===== src/rtl/gencon_defs.sv =====
// gencon shared definitions: controller state encoding.
// Latency: n/a (types only).
// Backpressure: n/a.
package gencon_defs;

  typedef enum logic [2:0] {
    SEND_MULT_OP1_START = 3'd0,
    MULT_OP1            = 3'd1,
    SEND_MULT_OP2_START = 3'd2,
    MULT_OP2            = 3'd3,
    SEND_MULT_RES_START = 3'd4,
    MULT_RES            = 3'd5,
    RESULT              = 3'd6
  } state_t;

endpackage


===== src/rtl/gencon.sv =====
// gencon: keypad calculator controller (add/sub/mul, mod 2^WIDTH) with one shared shift-add multiplier.
// Latency: a digit takes 16 cycles to fold in; add/sub results 1 cycle after equals, multiply 18 cycles.
// Backpressure: none; digit strobes are only taken in the START states, others are dropped.
//
// Ports:
//   clk, nRST          - clock (rising edge) and asynchronous active-low reset
//   keypad_input[3:0]  - decimal digit, sampled when read_input is high (values >9 ignored)
//   read_input         - digit strobe
//   operator_input[2:0]- one-hot operator level: 001 add, 010 sub, 100 mul
//   equal_input        - equals level
//   complete           - high once the result is shown
//   display_output     - registered sign-magnitude view of the current operand/result
//   tb_current_state   - current FSM state for debug
module gencon
  import gencon_defs::*;
#(
  parameter int WIDTH = 16
) (
  input  logic             clk,
  input  logic             nRST,
  input  logic [3:0]       keypad_input,
  input  logic             read_input,
  input  logic [2:0]       operator_input,
  input  logic             equal_input,
  output logic             complete,
  output logic [WIDTH-1:0] display_output,
  output state_t           tb_current_state
);

  localparam int CW = $clog2(WIDTH) + 1;

  localparam logic [2:0] OP_ADD = 3'b001;
  localparam logic [2:0] OP_SUB = 3'b010;
  localparam logic [2:0] OP_MUL = 3'b100;

  state_t           state_q,   state_d;
  logic [WIDTH-1:0] op1_q,     op1_d;
  logic [WIDTH-1:0] op2_q,     op2_d;
  logic [2:0]       oper_q,    oper_d;
  logic [WIDTH-1:0] result_q,  result_d;
  logic [3:0]       digit_q,   digit_d;
  logic [WIDTH-1:0] mul_a_q,   mul_a_d;
  logic [WIDTH-1:0] mul_b_q,   mul_b_d;
  logic [WIDTH-1:0] acc_q,     acc_d;
  logic [CW-1:0]    cnt_q,     cnt_d;
  logic             complete_q, complete_d;
  logic [WIDTH-1:0] display_q, display_d;

  logic [WIDTH-1:0] step_acc;
  logic [WIDTH-1:0] digit_ext;
  logic [WIDTH-1:0] show_val;
  logic             digit_ok;
  logic             last_step;

  // Sign-magnitude: magnitude is |v| truncated to WIDTH-1 bits, so the most
  // negative value shows as sign=1, magnitude=0.
  function automatic logic [WIDTH-1:0] sign_mag(input logic [WIDTH-1:0] v);
    logic [WIDTH-2:0] low;
    low = v[WIDTH-1] ? (~v[WIDTH-2:0] + {{(WIDTH-2){1'b0}}, 1'b1}) : v[WIDTH-2:0];
    return {v[WIDTH-1], low};
  endfunction

  always_comb begin
    state_d    = state_q;
    op1_d      = op1_q;
    op2_d      = op2_q;
    oper_d     = oper_q;
    result_d   = result_q;
    digit_d    = digit_q;
    mul_a_d    = mul_a_q;
    mul_b_d    = mul_b_q;
    acc_d      = acc_q;
    cnt_d      = cnt_q;

    digit_ok   = read_input && (keypad_input <= 4'd9);
    digit_ext  = {{(WIDTH-4){1'b0}}, digit_q};
    step_acc   = acc_q + (mul_b_q[0] ? mul_a_q : '0);
    last_step  = (cnt_q == CW'(WIDTH-1));

    // All three multiply states advance the shared shift-add datapath.
    if (state_q == MULT_OP1 || state_q == MULT_OP2 || state_q == MULT_RES) begin
      acc_d   = step_acc;
      mul_a_d = mul_a_q << 1;
      mul_b_d = mul_b_q >> 1;
      cnt_d   = cnt_q + CW'(1);
    end

    case (state_q)
      SEND_MULT_OP1_START: begin
        if (digit_ok) begin
          digit_d = keypad_input;
          mul_a_d = op1_q;
          mul_b_d = WIDTH'(10);
          acc_d   = '0;
          cnt_d   = '0;
          state_d = MULT_OP1;
        end else if (!read_input && $onehot(operator_input)) begin
          oper_d  = operator_input;
          state_d = SEND_MULT_OP2_START;
        end
      end

      MULT_OP1: begin
        if (last_step) begin
          op1_d   = step_acc + digit_ext;
          state_d = SEND_MULT_OP1_START;
        end
      end

      SEND_MULT_OP2_START: begin
        if (digit_ok) begin
          digit_d = keypad_input;
          mul_a_d = op2_q;
          mul_b_d = WIDTH'(10);
          acc_d   = '0;
          cnt_d   = '0;
          state_d = MULT_OP2;
        end else if (equal_input) begin
          case (oper_q)
            OP_ADD: begin
              result_d = op1_q + op2_q;
              state_d  = RESULT;
            end
            OP_SUB: begin
              result_d = op1_q - op2_q;
              state_d  = RESULT;
            end
            OP_MUL: begin
              mul_a_d  = op1_q;
              mul_b_d  = op2_q;
              acc_d    = '0;
              cnt_d    = '0;
              state_d  = SEND_MULT_RES_START;
            end
            default: state_d = state_q;
          endcase
        end
      end

      MULT_OP2: begin
        if (last_step) begin
          op2_d   = step_acc + digit_ext;
          state_d = SEND_MULT_OP2_START;
        end
      end

      SEND_MULT_RES_START: state_d = MULT_RES;

      MULT_RES: begin
        if (last_step) begin
          result_d = step_acc;
          state_d  = RESULT;
        end
      end

      RESULT:  state_d = RESULT;

      default: state_d = SEND_MULT_OP1_START;
    endcase

    // Display and completion follow the next state so they line up with it.
    case (state_d)
      SEND_MULT_OP1_START, MULT_OP1: show_val = op1_d;
      RESULT:                        show_val = result_d;
      default:                       show_val = op2_d;
    endcase
    display_d  = sign_mag(show_val);
    complete_d = (state_d == RESULT);
  end

  always_ff @(posedge clk or negedge nRST) begin
    if (!nRST) begin
      state_q    <= SEND_MULT_OP1_START;
      op1_q      <= '0;
      op2_q      <= '0;
      oper_q     <= '0;
      result_q   <= '0;
      digit_q    <= '0;
      mul_a_q    <= '0;
      mul_b_q    <= '0;
      acc_q      <= '0;
      cnt_q      <= '0;
      complete_q <= 1'b0;
      display_q  <= '0;
    end else begin
      state_q    <= state_d;
      op1_q      <= op1_d;
      op2_q      <= op2_d;
      oper_q     <= oper_d;
      result_q   <= result_d;
      digit_q    <= digit_d;
      mul_a_q    <= mul_a_d;
      mul_b_q    <= mul_b_d;
      acc_q      <= acc_d;
      cnt_q      <= cnt_d;
      complete_q <= complete_d;
      display_q  <= display_d;
    end
  end

  assign complete         = complete_q;
  assign display_output   = display_q;
  assign tb_current_state = state_q;

endmodule


===== config.mk =====
export PLATFORM = asap7
export DESIGN_NAME = gencon
export DESIGN_NICKNAME = d
export VERILOG_FILES = /design/src/rtl/gencon_defs.sv /design/src/rtl/gencon.sv
export SDC_FILE = /design/constraint.sdc
export NUM_CORES = 1
export LEC_CHECK = 0
export BUFFER_PORTS_ARGS = -buffer_cell BUFx4_ASAP7_75t_R
export CAP_MARGIN = 0
export CORE_ASPECT_RATIO = 0.9
export CORE_MARGIN = 1.5
export CORE_UTILIZATION = 35
export CORNER = TC
export CTS_CLUSTER_DIAMETER = 15
export DETAILED_ROUTE_END_ITERATION = 8
export SETUP_SLACK_MARGIN = 15.0
export SLEW_MARGIN = 30
export SYNTH_ARGS = -nofsm -noshare
export SYNTH_HDL_FRONTEND = slang
export SYNTH_SLANG_ARGS = --single-unit

===== constraint.sdc =====
# times in ps, capacitances in fF
create_clock -name clk -period 750 [get_ports clk]
set_input_delay 150 -clock clk [delete_from_list [all_inputs] [get_ports clk]]
set_output_delay 150 -clock clk [all_outputs]
set_load 2 [all_outputs]

==> Yosys cells after proc, flatten, opt, wreduce, memory -nomap -nowiden <==
Index checks and enable logic that the tools add are counted.
{ "totals": {"regBits": 128, "in_bits": 11, "elab_cells": 93} }
{ "op_classes": {"addsub": 8, "n_lt_le_gt_ge": 1, "n_eq_ne": 13, "muxes": 45, "bitwise": 2, "reduce_logical": 12} }
{ "op_table": {"columns": ["op", "count"], "rows": [
  ["$mux 16", 23],
  ["$pmux 16 s2", 6],
  ["$add 16x16->16", 2],
  ["$mux 5", 5],
  ["$mux 3", 7],
  ["$pmux 3 s7", 1],
  ["$add 16x4->16", 1],
  ["$sub 16x16->16", 1],
  ["$add 15x1->15 const B", 1],
  ["$eq 3x3->1 const B", 5],
  ["$mux 15", 1],
  ["$not 15->15", 1],
  ["$pmux 5 s2", 1],
  ["$eq 3x1->1 const B", 3],
  ["$eq 3x2->1 const B", 3],
  ["$logic_not 3->1", 2],
  ["$pmux 3 s2", 1],
  ["$reduce_or 2->1", 3],
  ["$add 5x1->5 const B", 1],
  ["$eq 5x4->1 const B", 1],
  ["$le 4x4->1 const B", 1],
  ["$reduce_and 3->1", 1],
  ["$add 1x1->2", 1],
  ["$add 2x1->2", 1],
  ["other kinds (6)", 8]
]} }

==> Depth between registers and ports, before layout <==
Gate-level depths: netlist (run 1).
{ "depth": {"word_depth": 13, "depth_mapped": 22, "mapped_depth_nobuf": 19} }

==> Worst setup path after synthesis (run 1) <==
No wires, ideal clock.
{ "synth_path": {"path_kind": "reg2reg", "start": "reg mul_b_q[0]", "end": "reg display_q[13] (netlist: display_output[13])", "setup_time_ps": 18.9, "arrival_time_ps": 693.0, "setup_slack_ps": 38.1, "path_stages_with_launch": 23, "n_path_buf": 5, "period_less_slack_ps": 711.9, "path_cell_list": "DFFASRHQNx1 -> BUFx3 -> BUFx3 -> BUFx4f -> BUFx3 -> OR3x1 -> XOR2x2 -> INVx1 -> FAx1 -> INVx1 -> FAx1 -> INVx1 -> FAx1 -> AND4x1 -> AND4x2 -> NAND2x1 -> OR5x1 -> AO21x1 -> OA33x2 -> OA21x2 -> BUFx6f -> AO21x1 -> XOR2x2"} }
{ "synth_via": {"elab_chain_len": 9, "elab_cells_between_ends": 13, "classes_between": "add/sub (3); mux (9); bitwise (1)"} }
{ "synth_rtl": {"columns": ["element", "line", "text"], "rows": [
  ["from (decl)", "gencon.sv:43", "logic [WIDTH-1:0] mul_b_q, mul_b_d;"],
  ["from (signal assigned)", "gencon.sv:193", "mul_b_q <= mul_b_d;"],
  ["$mux 16 (*)", "gencon.sv:77", "step_acc = acc_q + (mul_b_q[0] ? mul_a_q : '0);"],
  ["$add 16x16->16 (*)", "gencon.sv:77", null],
  ["$add 16x4->16", "gencon.sv:105, gencon.sv:142", null],
  ["$mux 16 (on tied branches)", "gencon.sv:141, gencon.sv:104", null],
  ["$mux 16", "gencon.sv:88", "case (state_q)"],
  ["$pmux 16 s2 (*)", "gencon.sv:162", "case (state_d)"],
  ["$not 15->15", "gencon.sv:59", "low = v[WIDTH-1] ? (~v[WIDTH-2:0] + {{(WIDTH-2){1'b0}}, 1'b1}) : v[WIDTH-2:0];"],
  ["$add 15x1->15", "gencon.sv:59", null],
  ["$mux 15 (*)", "gencon.sv:59", null],
  ["named net display_d[13]", "gencon.sv:47", "logic [WIDTH-1:0] display_q, display_d;"],
  ["to (signal assigned)", "gencon.sv:197", "display_q <= display_d;"],
  ["to (decl)", "gencon.sv:47", null]
]} }
The timed path passes the listed nets; every way through them passes the cells marked *.
A chain may end at the register's enable or synchronous reset.

==> Final worst setup path (run 1) <==
{ "layout_path": {"start": "reg acc_q[0]", "end": "reg display_q[1] (netlist: display_output[1])"} }
{ "layout_via": {"elab_cells_between_ends": 12, "classes_between": "add/sub (3); mux (8); bitwise (1)"} }
{ "layout_lines": {"columns": ["element", "line", "text"], "rows": [
  ["from (decl)", "gencon.sv:44", "logic [WIDTH-1:0] acc_q, acc_d;"],
  ["from (signal assigned)", "gencon.sv:181", "acc_q <= '0;"],
  ["from (signal assigned)", "gencon.sv:194", "acc_q <= acc_d;"],
  ["$add 16x16->16 (*)", "gencon.sv:77", null],
  ["$add 16x4->16", "gencon.sv:105, gencon.sv:142", null],
  ["$mux 16 (on tied branches)", "gencon.sv:141, gencon.sv:104", null],
  ["$mux 16", "gencon.sv:88", null],
  ["$pmux 16 s2 (*)", "gencon.sv:162", null],
  ["named net display_d[15]", "gencon.sv:47", null],
  ["$mux 15 (*)", "gencon.sv:59", null],
  ["named net display_d[1]", "gencon.sv:47", null]
]} }
Marked as above.

==> results.md, run 1 <==
- Worst r2r path cells: 20
- Source-to-sink clock delay at the later pin of the worst-skew pair: 79 ps
- DR DRC count: 0
- Crit path setup slack, layout: 37.0 ps
- Crit Path Category: flip-flop to flip-flop
- Outcome: completed
- Unrepaired setup endpoints after global routing: no
- Startpoint of the tightest hold check path: mul_a_q[15]
- Asr flop ratio synth: 100%
- Leftover overflow at the end of global routing: 0
- Total internal power: 1.29 mW
- Arrival time at the worst endpoint: 771 ps
- Number of diodes: 0
- Skew final: 5.97 ps
- Switch share: 45.0%
- Vias in the first global route: 10900
- Time the worst path needs with I/O delays and setup: 713 ps
- Number of cells traversed by the worst hold path: 1
- Library cell contributing the largest single delay on the critical path: DFFASRHQNx1_ASAP7_75t_R
- Power dissipated by switching net loads: 1.06 mW
- Sink count of the clock tree: 128
- Worst flop-to-flop path startpoint: acc_q[0]
- Cell area after placement: 177 um2
- Share of layout cells above drive strength 1: 32.7%
- Largest fanout on the critical path: 11
- Power density normalized to cell area: 12700 nW/um2
- Root buffer cell: BUFx8_ASAP7_75t_R
- DRT Pass-1 Iters: 4
- Average routed wire per standard cell: 2.71 um
- DR iter-0 viols: 360
- Number of cells produced by synthesis: 1267
- Final GP Congestion: 0.596
- Final Max Tran Viols: 0
- Die outline height: 23.9 um
- Die outline area: 624 um2
- Kind of cell adding the most delay to the critical path: simple AND/OR/NAND/NOR gates
- Detail Route Antenna Nets: 0
- Synth area leader: DFFASRHQNx1_ASAP7_75t_R
- Sequential cell area fraction in the yosys report: 28.7%
- Share of Yosys cell area claimed by the top area cell type: 28.7%
- Type of the tightest min-delay check: flip-flop to flip-flop
- Final setup TNS: 0 ps
- Top post-synthesis cells by count: DFFASRHQNx1_ASAP7_75t_R (128), AO21x1_ASAP7_75t_R (105), AND2x2_ASAP7_75t_R (96)
- Syn avg cell area: 0.134 um2
- Dpl cells: 1505
- Non-Filler Instances: 1543
- WL M2: 1710 um
- I/O pin cnt: 31
- Placement-stage worst setup slack: 21.9 ps
- Initial Util: 35.7%
- Wire length of the first global-routing pass: 6280 um
- Period Utilization, post-route: 95.1%
- Tightest Pin Transition: 147 ps
- Netlist area before placement: 169 um2
- Total via count after detailed routing: 12700
- Leakage component of the power: 138 nW
- Average vias per placed instance: 8.23
- Layout Nets: 1393
- Final design area excluding fillers: 185 um2
- Startpoint class of the critical path: flip-flop
- Headroom to the max-slew limit: 54.2%
- Reg2reg end: display_output[1]
- Floorplan die width: 26.2 um
- Flip-flop and latch count after synthesis: 128
- Number of levels in the clock H-tree: 4
- Cell-by-cell trace of the critical path: BUFx3 -> NOR3x1 -> OR3x1 -> XOR2x2 -> INVx1 -> FAx1 -> INVx1 -> FAx1 -> INVx1 -> FAx1 -> AND4x2 -> AND4x2 -> NAND2x1 -> OR5x1 -> AO21x1 -> OA33x2 -> OA21x2 -> INVx2 -> AND2x2 -> XNOR2x1
- Crit-path max cell delay: 78 ps
- Total length of routed wires: 4190 um
- Fraction of power consumed by the clock network: 12.0%
- CP endpoint kind: flip-flop
- Final count of hold timing violations: 0
- Setup slack of the worst register-to-register path: 37 ps
- Total length of routed M3 wires: 2050 um
- Worst hold endpoint: mul_a_q[15]
- Total CTS buffers: 17
- DR WL M4: 382 um
- Max rail drop VDD: 3150 uV
- Count of buffer and inverter cells on the critical path: 5
- Setup violation total in the final timing report: 0
- # port buffers: 30
- Combinational power share: 67.1%
- Ranking of synthesized cells by area: DFFASRHQNx1_ASAP7_75t_R (29%), XNOR2x2_ASAP7_75t_R (6.8%), AO21x1_ASAP7_75t_R (5.4%)
- Largest net degree at the start of global routing: 113
- Detail Placement HPWL: 3150 um
- Fin util: 39.1%
- Core ar.: 474 um2
- TritonCTS clock tree: built
- Most instantiated flip-flop cell in the synthesis netlist: DFFASRHQNx1_ASAP7_75t_R
- Clock-pin slew reported for the worst setup and hold paths after clock tree synthesis: 12 ps
- Worst endpoint required time: 808 ps
- GR Util All Layers: 8.02%
- Most numerous cell in the Yosys netlist: DFFASRHQNx1_ASAP7_75t_R
- Worst hold-check slack: 55.6 ps
- Signed area change from the synthesized netlist to the final layout: 9.57%
- Total design power: 2.35 mW
- F_max: 1400 MHz
- Buffers from clock root to sink, at most: 2
- Number of placement rows: 76
- Count of warnings emitted by yosys: 1
- Count of distinct cell types in the synthesized netlist: 51
- Flop pwr share: 20.9%
- Number of maximum-capacitance violations: 0
worst max-delay path by stage:
stage | startpoint | to | slack (ps) | depth (start not counted)
after floorplan | mul_b_q[0] | display_output[13] | 38 | 22
after global placement | mul_a_q[1] | display_output[1] | 29 | 19
after detailed placement | mul_a_q[1] | display_output[1] | 22 | 19
after CTS | mul_a_q[1] | display_output[1] | 19 | 19
after global routing | acc_q[0] | display_output[1] | 15 | 20
final | acc_q[0] | display_output[1] | 37 | 20
power by group through the flow:
stage	Clock [mW]	Sequential [mW]	Combinational [mW]
final	0.283	0.492	1.58
after global routing	0.291	0.502	1.64
after CTS	0.283	0.493	1.56
after detailed placement	0	0.496	1.56
after global placement	0	0.495	1.55
after floorplan	0	0.395	1.47
final cells by class:
cell class                 count  area, um2
sequential                   128       48.5
tap                          152       4.43
inverter                      98       4.36
timing repair buffer          66       7.32
clock inverter                 7      0.583
clock buffer                  25       6.39
fill                        2255        289
multi-input combinational    939        108
tie                          128       5.60
cell usage in the layout, fill, tap and decap left out, types with 6 or more instances in the layout:
master,n
DFFASRHQNx1_ASAP7_75t_R,128
TIEHIx1_ASAP7_75t_R,128
AO21x1_ASAP7_75t_R,105
AND2x2_ASAP7_75t_R,96
INVx1_ASAP7_75t_R,94
XNOR2x2_ASAP7_75t_R,72
NAND2x1_ASAP7_75t_R,71
NOR2x1_ASAP7_75t_R,68
OR3x1_ASAP7_75t_R,64
OA21x2_ASAP7_75t_R,48
OR2x2_ASAP7_75t_R,38
OAI21x1_ASAP7_75t_R,32
BUFx3_ASAP7_75t_R,31
AND3x1_ASAP7_75t_R,30
BUFx4_ASAP7_75t_R,30
AO221x1_ASAP7_75t_R,22
OAI22x1_ASAP7_75t_R,22
AOI21x1_ASAP7_75t_R,22
OA211x2_ASAP7_75t_R,20
AOI211x1_ASAP7_75t_R,20
AO32x1_ASAP7_75t_R,19
OR4x1_ASAP7_75t_R,19
XOR2x2_ASAP7_75t_R,17
OA222x2_ASAP7_75t_R,17
BUFx16f_ASAP7_75t_R,16
AND5x1_ASAP7_75t_R,15
NAND3x1_ASAP7_75t_R,14
AND4x1_ASAP7_75t_R,13
NOR3x1_ASAP7_75t_R,11
OR5x1_ASAP7_75t_R,11
OA31x2_ASAP7_75t_R,10
AOI221x1_ASAP7_75t_R,8
AO211x2_ASAP7_75t_R,6
AO31x2_ASAP7_75t_R,6
cells by family (layout without fill, tap and decap cells):
logic type | after synthesis | in the layout | share of synthesized area [%]
other | 1 | 128 | 0.0259
AOI/OAI and AO/OA | 372 | 372 | 27.5
and+or+nand+nor | 460 | 460 | 26.1
DFF | 128 | 128 | 28.7
adders and majority gates | 8 | 8 | 0.793
xor gates and xnor gates | 99 | 99 | 9.47
buffers and inverters | 199 | 196 | 7.36
state kept, by name (all words and copies together) (netlist names):
name	count
mul_a_q	16
acc_q	16
complete	1
result_q	16
digit_q	4
mul_b_q	16
display_output	16
op1_q	16
tb_current_state	3
cnt_q	5
op2_q	16
oper_q	3
worst register-to-register path, stage delays in order, from the launching register on:
cell and delay (ps):
DFFASRHQNx1_ASAP7_75t_R 78, BUFx3_ASAP7_75t_R 31, NOR3x1_ASAP7_75t_R 11, OR3x1_ASAP7_75t_R 33
XOR2x2_ASAP7_75t_R 39, INVx1_ASAP7_75t_R 15, FAx1_ASAP7_75t_R 24, INVx1_ASAP7_75t_R 18
FAx1_ASAP7_75t_R 23, INVx1_ASAP7_75t_R 20, FAx1_ASAP7_75t_R 34, AND4x2_ASAP7_75t_R 51
AND4x2_ASAP7_75t_R 49, NAND2x1_ASAP7_75t_R 19, OR5x1_ASAP7_75t_R 53, AO21x1_ASAP7_75t_R 29
OA33x2_ASAP7_75t_R 41, OA21x2_ASAP7_75t_R 37, INVx2_ASAP7_75t_R 34, AND2x2_ASAP7_75t_R 29
XNOR2x1_ASAP7_75t_R 21
repair_timing:
action / in CTS / in global routing
setup endpoints to repair: 0 / 6
resized for setup: 0 / 1
hold buffers: 0 / 0
setup buffers: 0 / 2
layer usage:
layer | track usage, % | part of all wire [%]
M3 | 16.1 | 49
M4 | 1.92 | 9.1
M5 | 1.08 | 1.1
M2 | 19.8 | 41
M6 | 0 | 0
M7 | 0 | 0
(Power assumes the default switching activity.)
==> run 2: changes to the inputs <==
==> constraint.sdc (replaced) <==
# times in ps, capacitances in fF
create_clock -name clk -period 600 [get_ports clk]
set_input_delay 120 -clock clk [delete_from_list [all_inputs] [get_ports clk]]
set_output_delay 120 -clock clk [all_outputs]
set_load 2 [all_outputs]
==> results.md, run 2 (synthesis gave the netlist of run 1 again) <==
- Largest net degree at the start of global routing: 101 (-11%)
- Clock-pin slew reported for the worst setup and hold paths after clock tree synthesis: 13 ps (about the same)
- Average routed wire per standard cell: 2.47 um (-8.9%)
- Number of levels in the clock H-tree: 4 (unchanged)
- Leftover overflow at the end of global routing: 0 (unchanged)
- Initial Util: 35.7% (unchanged)
- Number of placement rows: 76 (unchanged)
- Global Route M3 Usage: 17.3% (+1.2 points)
- Routing layer with the top usage in global route: M2
- TritonCTS clock tree: built
- Fin util: 43.2% (+4.1 points)
- Crit path setup slack, layout: -41.7 ps (-78.7 ps)
- Worst flop-to-flop path startpoint: mul_a_q[1]
- Global-route M2 utilization: 20.1% (+0.28 points)
- Floorplan die width: 26.2 um (unchanged)
- Core ar.: 474 um2 (unchanged)
- Number of maximum-capacitance violations: 0 (unchanged)
- Die outline area: 624 um2 (unchanged)
- Outcome: finished, violations left
- Buffers from clock root to sink, at most: 2 (unchanged)
- Signed area change from the synthesized netlist to the final layout: 21.0%
- Headroom to the max-slew limit: 49.8% (-4.4 points)
- Root buffer cell: BUFx8_ASAP7_75t_R
- Most frequent standard cell in the layout excluding fill and tap cells: BUFx3_ASAP7_75t_R
- # port buffers: 30 (unchanged)
- Leakage component of the power: 170 nW (+23%)
- Detail Placement HPWL: 3360 um (+6.8%)
- Startpoint class of the critical path: flip-flop
- Arrival time at the worst endpoint: 699 ps (-71 ps)
- DR DRC count: 0 (unchanged)
- Unrepaired setup endpoints after global routing: yes
- Total CTS buffers: 17 (unchanged)
- Final GP Congestion: 0.613 (+2.7%)
- Final count of hold timing violations: 0 (unchanged)
- Setup violation total in the final timing report: 15 (+15)
- Worst endpoint required time: 658 ps (-150 ps)
- Layout Nets: 1607 (+15%)
- DRT Pass-1 Iters: 4 (unchanged)
- DR iter-0 viols: 379 (+5.3%)
- Most used cells in the layout excluding fill and tap cells: BUFx3_ASAP7_75t_R (236), DFFASRHQNx1_ASAP7_75t_R (128), TIEHIx1_ASAP7_75t_R (128), AO21x1_ASAP7_75t_R (105), AND2x2_ASAP7_75t_R (96)
- I/O pin cnt: 31 (unchanged)
- Largest fanout on the critical path: 5 (-6)
- GR Util All Layers: 8.37% (+0.35 points)
- Detail Route Antenna Nets: 0 (unchanged)
- Source-to-sink clock delay at the later pin of the worst-skew pair: 81 ps (about the same)
- Vias in the first global route: 11900 (+8.7%)
- M4 track utilization from global routing: 1.85% (-0.068 points)
- Crit Path Category: flip-flop to flip-flop
- Total via count after detailed routing: 13400 (+5.9%)
- Average vias per placed instance: 7.66 (-6.9%)
- Tightest Pin Transition: 161 ps (+14.0 ps)
- CP endpoint kind: flip-flop
- Die outline height: 23.9 um (unchanged)
- Number of diodes: 0 (unchanged)
- Critical path startpoint: mul_a_q[1]
- Type of the tightest min-delay check: primary input to async pin
- Final Max Tran Viols: 0 (unchanged)
- Dpl cells: 1714 (+14%)
- Time the worst path needs with I/O delays and setup: 642 ps (-71.3 ps)
- Period Utilization, post-route: 107% (+12 points)
- F_max: 1560 MHz (+11%)
- Power density normalized to cell area: 16600 nW/um2 (+31%)
- Share of layout cells above drive strength 1: 42.0% (+9.3 points)
- Total length of routed wires: 4340 um (+3.7%)
- Violations in the final reports: setup timing
- Wire length of the first global-routing pass: 6580 um (+4.9%)
- Sink count of the clock tree: 128 (unchanged)
- Skew final: 7.27 ps (+1.30 ps)
- Max rail drop VDD: 3760 uV (+19%)
- Non-Filler Instances: 1756 (+14%)
## run 2: changes by cell type in the layout (fill, tap and decap cells not counted), sizes merged
cell / previous run / this run
BUF: 91 / 299
INV: 105 / 110
## run 2: report_power, final
part | leakage [nW] | total (mW) | internal (mW) | switching, mW
Clock | 10.2 | 0.342 | 0.209 | 0.132
Sequential | 21.6 | 0.558 | 0.417 | 0.141
Combinational | 138 | 2.49 | 1.34 | 1.15
## run 2: final cells by class
type	count	area (um2)
fill	2353	270
multi-input combinational	939	108
inverter	98	4.39
tie	128	5.60
timing repair buffer	280	26.6
clock buffer	19	5.69
clock inverter	12	1.04
tap	152	4.43
sequential	128	48.5
## run 2: path summary, 6_finish.rpt
| kind | end | slack (ps) | depth (start not counted) |
|---|---|---|---|
| setup / recovery | display_output[13] | -42 | 19 |
| hold / removal | op1_q[13] | 54 | 1 |
| setup reg to reg | display_output[13] | -42 | 19 |
| hold reg to reg | mul_a_q[15] | 59 | 1 |
| max in group asynchronous | tb_current_state[2] | 367 | 4 |
| min in group clk | mul_a_q[15] | 59 | 1 |
## run 2: what timing repair did
action	CTS	global route
hold buffers	0	0
endpoints found under the setup margin	15	16
pin swaps	8	4
setup buffers	3	4
gates resized for setup	4	2
## run 2: stage by stage
stage | power (mW) | hold WS (ps) | setup TNS (ps) | area, um2 | setup slack, ps
floorplan | 2.34 | 53.4 | -1027 | 175 | -80.5
CTS | 3.38 | 51.5 | -498 | 203 | -45.2
finish | 3.39 | 54.4 | -473 | 205 | -41.7
global route | 3.51 | 52.9 | -829 | 205 | -64.4
detailed placement | 3.02 | 56.9 | -576 | 196 | -47.8
global placement | 3.00 | 57.4 | -534 | 196 | -44.8
## run 2: routing by layer
layer / wire length, um / part of all wire [%]
M2: 1710 / 39
M3: 2200 / 51
M4: 367 / 8.5
M5: 54 / 1.2
M6: 0 / 0
M7: 0 / 0
## run 2: critical path: stages, from the launching register on
cell and delay (ps):
DFFASRHQNx1_ASAP7_75t_R 72, OA21x2_ASAP7_75t_R 29, OR3x1_ASAP7_75t_R 31, XOR2x2_ASAP7_75t_R 37, INVx2_ASAP7_75t_R 9, FAx1_ASAP7_75t_R 21
INVx1_ASAP7_75t_R 18, FAx1_ASAP7_75t_R 23, INVx1_ASAP7_75t_R 19, FAx1_ASAP7_75t_R 32, AND4x1_ASAP7_75t_R 43, AND4x2_ASAP7_75t_R 48
NAND2x2_ASAP7_75t_R 12, OR5x1_ASAP7_75t_R 41, AO21x1_ASAP7_75t_R 27, OA33x2_ASAP7_75t_R 41, OA21x2_ASAP7_75t_R 30, BUFx6f_ASAP7_75t_R 27
AO21x1_ASAP7_75t_R 24, XOR2x2_ASAP7_75t_R 32
==> run 3: changes to the inputs <==
--- a/config.mk
+++ b/config.mk
@@ -13,6 +13,7 @@
 export CORNER = TC
 export CTS_CLUSTER_DIAMETER = 15
 export DETAILED_ROUTE_END_ITERATION = 8
+export REMOVE_ABC_BUFFERS = 1
 export SETUP_SLACK_MARGIN = 15.0
 export SLEW_MARGIN = 30
 export SYNTH_ARGS = -nofsm -noshare
==> results.md, run 3 (synthesis gave the netlist of run 1 again) <==
- Setup violation total in the final timing report: 14 (-1)
- Total internal power: 1.96 mW (-0.18%)
- Placement-stage worst setup slack: -52.1 ps (-4.33 ps)
- Max rail drop VDD: 5110 uV (+36%)
- Setup slack of the worst register-to-register path: -31 ps (+10 ps)
- Buffers from clock root to sink, at most: 2 (unchanged)
- Number of hold buffers added after cts: 0 (unchanged)
- Period Utilization, post-route: 105% (-1.7 points)
- Total length of routed wires: 4250 um (-1.9%)
- Share of layout cells above drive strength 1: 41.3% (-0.68 points)
- Library cell contributing the largest single delay on the critical path: DFFASRHQNx1_ASAP7_75t_R
- Layout Nets: 1589 (-1.1%)
- Arrival time at the worst endpoint: 689 ps (-11 ps)
- Largest net degree at the start of global routing: 72 (-29%)
- Leakage component of the power: 168 nW (-0.95%)
- Floorplan die width: 26.2 um (unchanged)
- Flop pwr share: 16.5% (about the same)
- Final Max Tran Viols: 0 (unchanged)
- Skew final: 7.58 ps (+0.313 ps)
- Wire length of the first global-routing pass: 6460 um (-1.9%)
- Total design power: 3.38 mW (-0.14%)
- Total CTS buffers: 17 (unchanged)
- # port buffers: 30 (unchanged)
- Core ar.: 474 um2 (unchanged)
- Number of levels in the clock H-tree: 4 (unchanged)
- DRT Pass-1 Iters: 4 (unchanged)
- Worst endpoint required time: 657 ps (about the same)
- Largest fanout on the critical path: 5 (unchanged)
- CP endpoint kind: flip-flop
- TritonCTS clock tree: built
- Crit-path max cell delay: 65 ps (-7 ps)
- Number of diodes: 0 (unchanged)
- Outcome: finished, violations left
- Cell-by-cell trace of the critical path: BUFx3 -> BUFx3 -> OR4x1 -> OA21x2 -> XNOR2x2 -> INVx2 -> FAx1 -> INVx1 -> FAx1 -> AND4x1 -> AND4x2 -> AND5x2 -> AND5x1 -> AO21x1 -> OA33x2 -> OA21x2 -> BUFx6f -> AO21x1 -> XOR2x1
- Number of maximum-capacitance violations: 0 (unchanged)
- Startpoint class of the critical path: flip-flop
- I/O pin cnt: 31 (unchanged)
- Switch share: 42.0% (about the same)
- Crit path setup slack, layout: -31.5 ps (+10.3 ps)
- Die outline height: 23.9 um (unchanged)
- Leftover overflow at the end of global routing: 0 (unchanged)
- Number of placement rows: 76 (unchanged)
- DR iter-0 viols: 428 (+13%)
- F_max: 1580 MHz (+1.6%)
- Average routed wire per standard cell: 2.45 um (-0.98%)
- Detail Route Antenna Nets: 0 (unchanged)
- Worst hold-check slack: 55.4 ps (+1.00 ps)
- Average vias per placed instance: 7.73 (+0.88%)
- Final GP Congestion: 0.589 (-3.9%)
- Most frequent standard cell in the layout excluding fill and tap cells: BUFx3_ASAP7_75t_R
- Power dissipated by switching net loads: 1.42 mW (about the same)
- Vias in the first global route: 11700 (-1.8%)
- Initial Util: 35.7% (unchanged)
- Total via count after detailed routing: 13400 (-0.097%)
- Signed area change from the synthesized netlist to the final layout: 20.3%
- Combinational power share: 72.6% (-0.8 points)
- Unrepaired setup endpoints after global routing: yes
- Source-to-sink clock delay at the later pin of the worst-skew pair: 81 ps (about the same)
- Crit Path Category: flip-flop to flip-flop
- Headroom to the max-slew limit: 57.5% (+7.7 points)
- Root buffer cell: BUFx8_ASAP7_75t_R
- GR Util All Layers: 8.21% (-0.16 points)
- Power density normalized to cell area: 16600 nW/um2 (+0.47%)
- Type of the tightest min-delay check: flip-flop to flip-flop
- Final count of hold timing violations: 0 (unchanged)
- Sink count of the clock tree: 128 (unchanged)
- Time the worst path needs with I/O delays and setup: 631 ps (-10.3 ps)
- DR DRC count: 0 (unchanged)
- Die outline area: 624 um2 (unchanged)
- Final design area excluding fillers: 203 um2 (-0.61%)
- Clock-pin slew reported for the worst setup and hold paths after clock tree synthesis: 13 ps (about the same)
- Violations in the final reports: setup timing
- Cell area after placement: 194 um2 (-0.93%)
- Fraction of power consumed by the clock network: 10.9% (+0.8 points)
- Detail Placement HPWL: 3310 um (-1.6%)
- Most used cells in the layout excluding fill and tap cells: BUFx3_ASAP7_75t_R (218), DFFASRHQNx1_ASAP7_75t_R (128), TIEHIx1_ASAP7_75t_R (128), AO21x1_ASAP7_75t_R (105), AND2x2_ASAP7_75t_R (95)
- Tightest Pin Transition: 136 ps (-24.7 ps)
## run 3: area by class of cell
type | count | area, um2
fill | 2275 | 271
multi-input combinational | 939 | 108
sequential | 128 | 48.5
timing repair buffer | 262 | 24.7
clock buffer | 23 | 6.53
tie | 128 | 5.60
tap | 152 | 4.43
inverter | 98 | 4.40
clock inverter | 9 | 0.802
## run 3: power by group through the flow
stage	logic, mW	clock network [mW]	registers, mW
after detailed placement	2.41	0	0.560
after global routing	2.56	0.380	0.566
after floorplan	1.65	0	0.607
after global placement	2.40	0	0.558
after CTS	2.44	0.370	0.556
final	2.46	0.368	0.558
## run 3: path summary, 6_finish.rpt
check | end | from | cells after the start
min in group asynchronous | display_output[0] | nRST | 1
min reg2reg | mul_a_q[15] | mul_a_q[15] | 1
max in group asynchronous | acc_q[7] | nRST | 2
max | display_output[9] | mul_a_q[0] | 19
min | mul_a_q[15] | mul_a_q[15] | 1
max reg2reg | display_output[9] | mul_a_q[0] | 19
## run 3: repair_timing
action / 4_1_cts / 5_1_grt
setup endpoints to repair: 15 / 15
pin swaps: 33 / 7
resized for setup: 9 / 1
setup buffers: 7 / 3
## run 3: per-stage QoR
step,util [%],cells,setup TNS [ps]
floorplan,-,1293,-3250
detailed placement,40.9,1694,-642
CTS,42.6,1733,-450
finish,42.9,1739,-362
global placement,40.9,1694,-606
global route,42.9,1739,-634
## run 3: critical path: cells and delay by family (launching register included)
family          cells  cell delay [ps]
buf+inv             5              100
fa+ha+maj           2               54
flops               1               65
compound gates      5              126
xor+xnor            2               53
simple gates        5              205
## run 3: per-layer routing
| layer | GRT usage [%] | routed length, um | vias up |
|---|---|---|---|
| M7 | 0 | 0 | - |
| M6 | 0 | 0 | 0 |
| M5 | 1.59 | 67 | 0 |
| M4 | 1.54 | 418 | 59 |
| M3 | 15.6 | 1980 | 842 |
| M2 | 21.3 | 1790 | 7551 |
| M1 | - | - | 4983 |
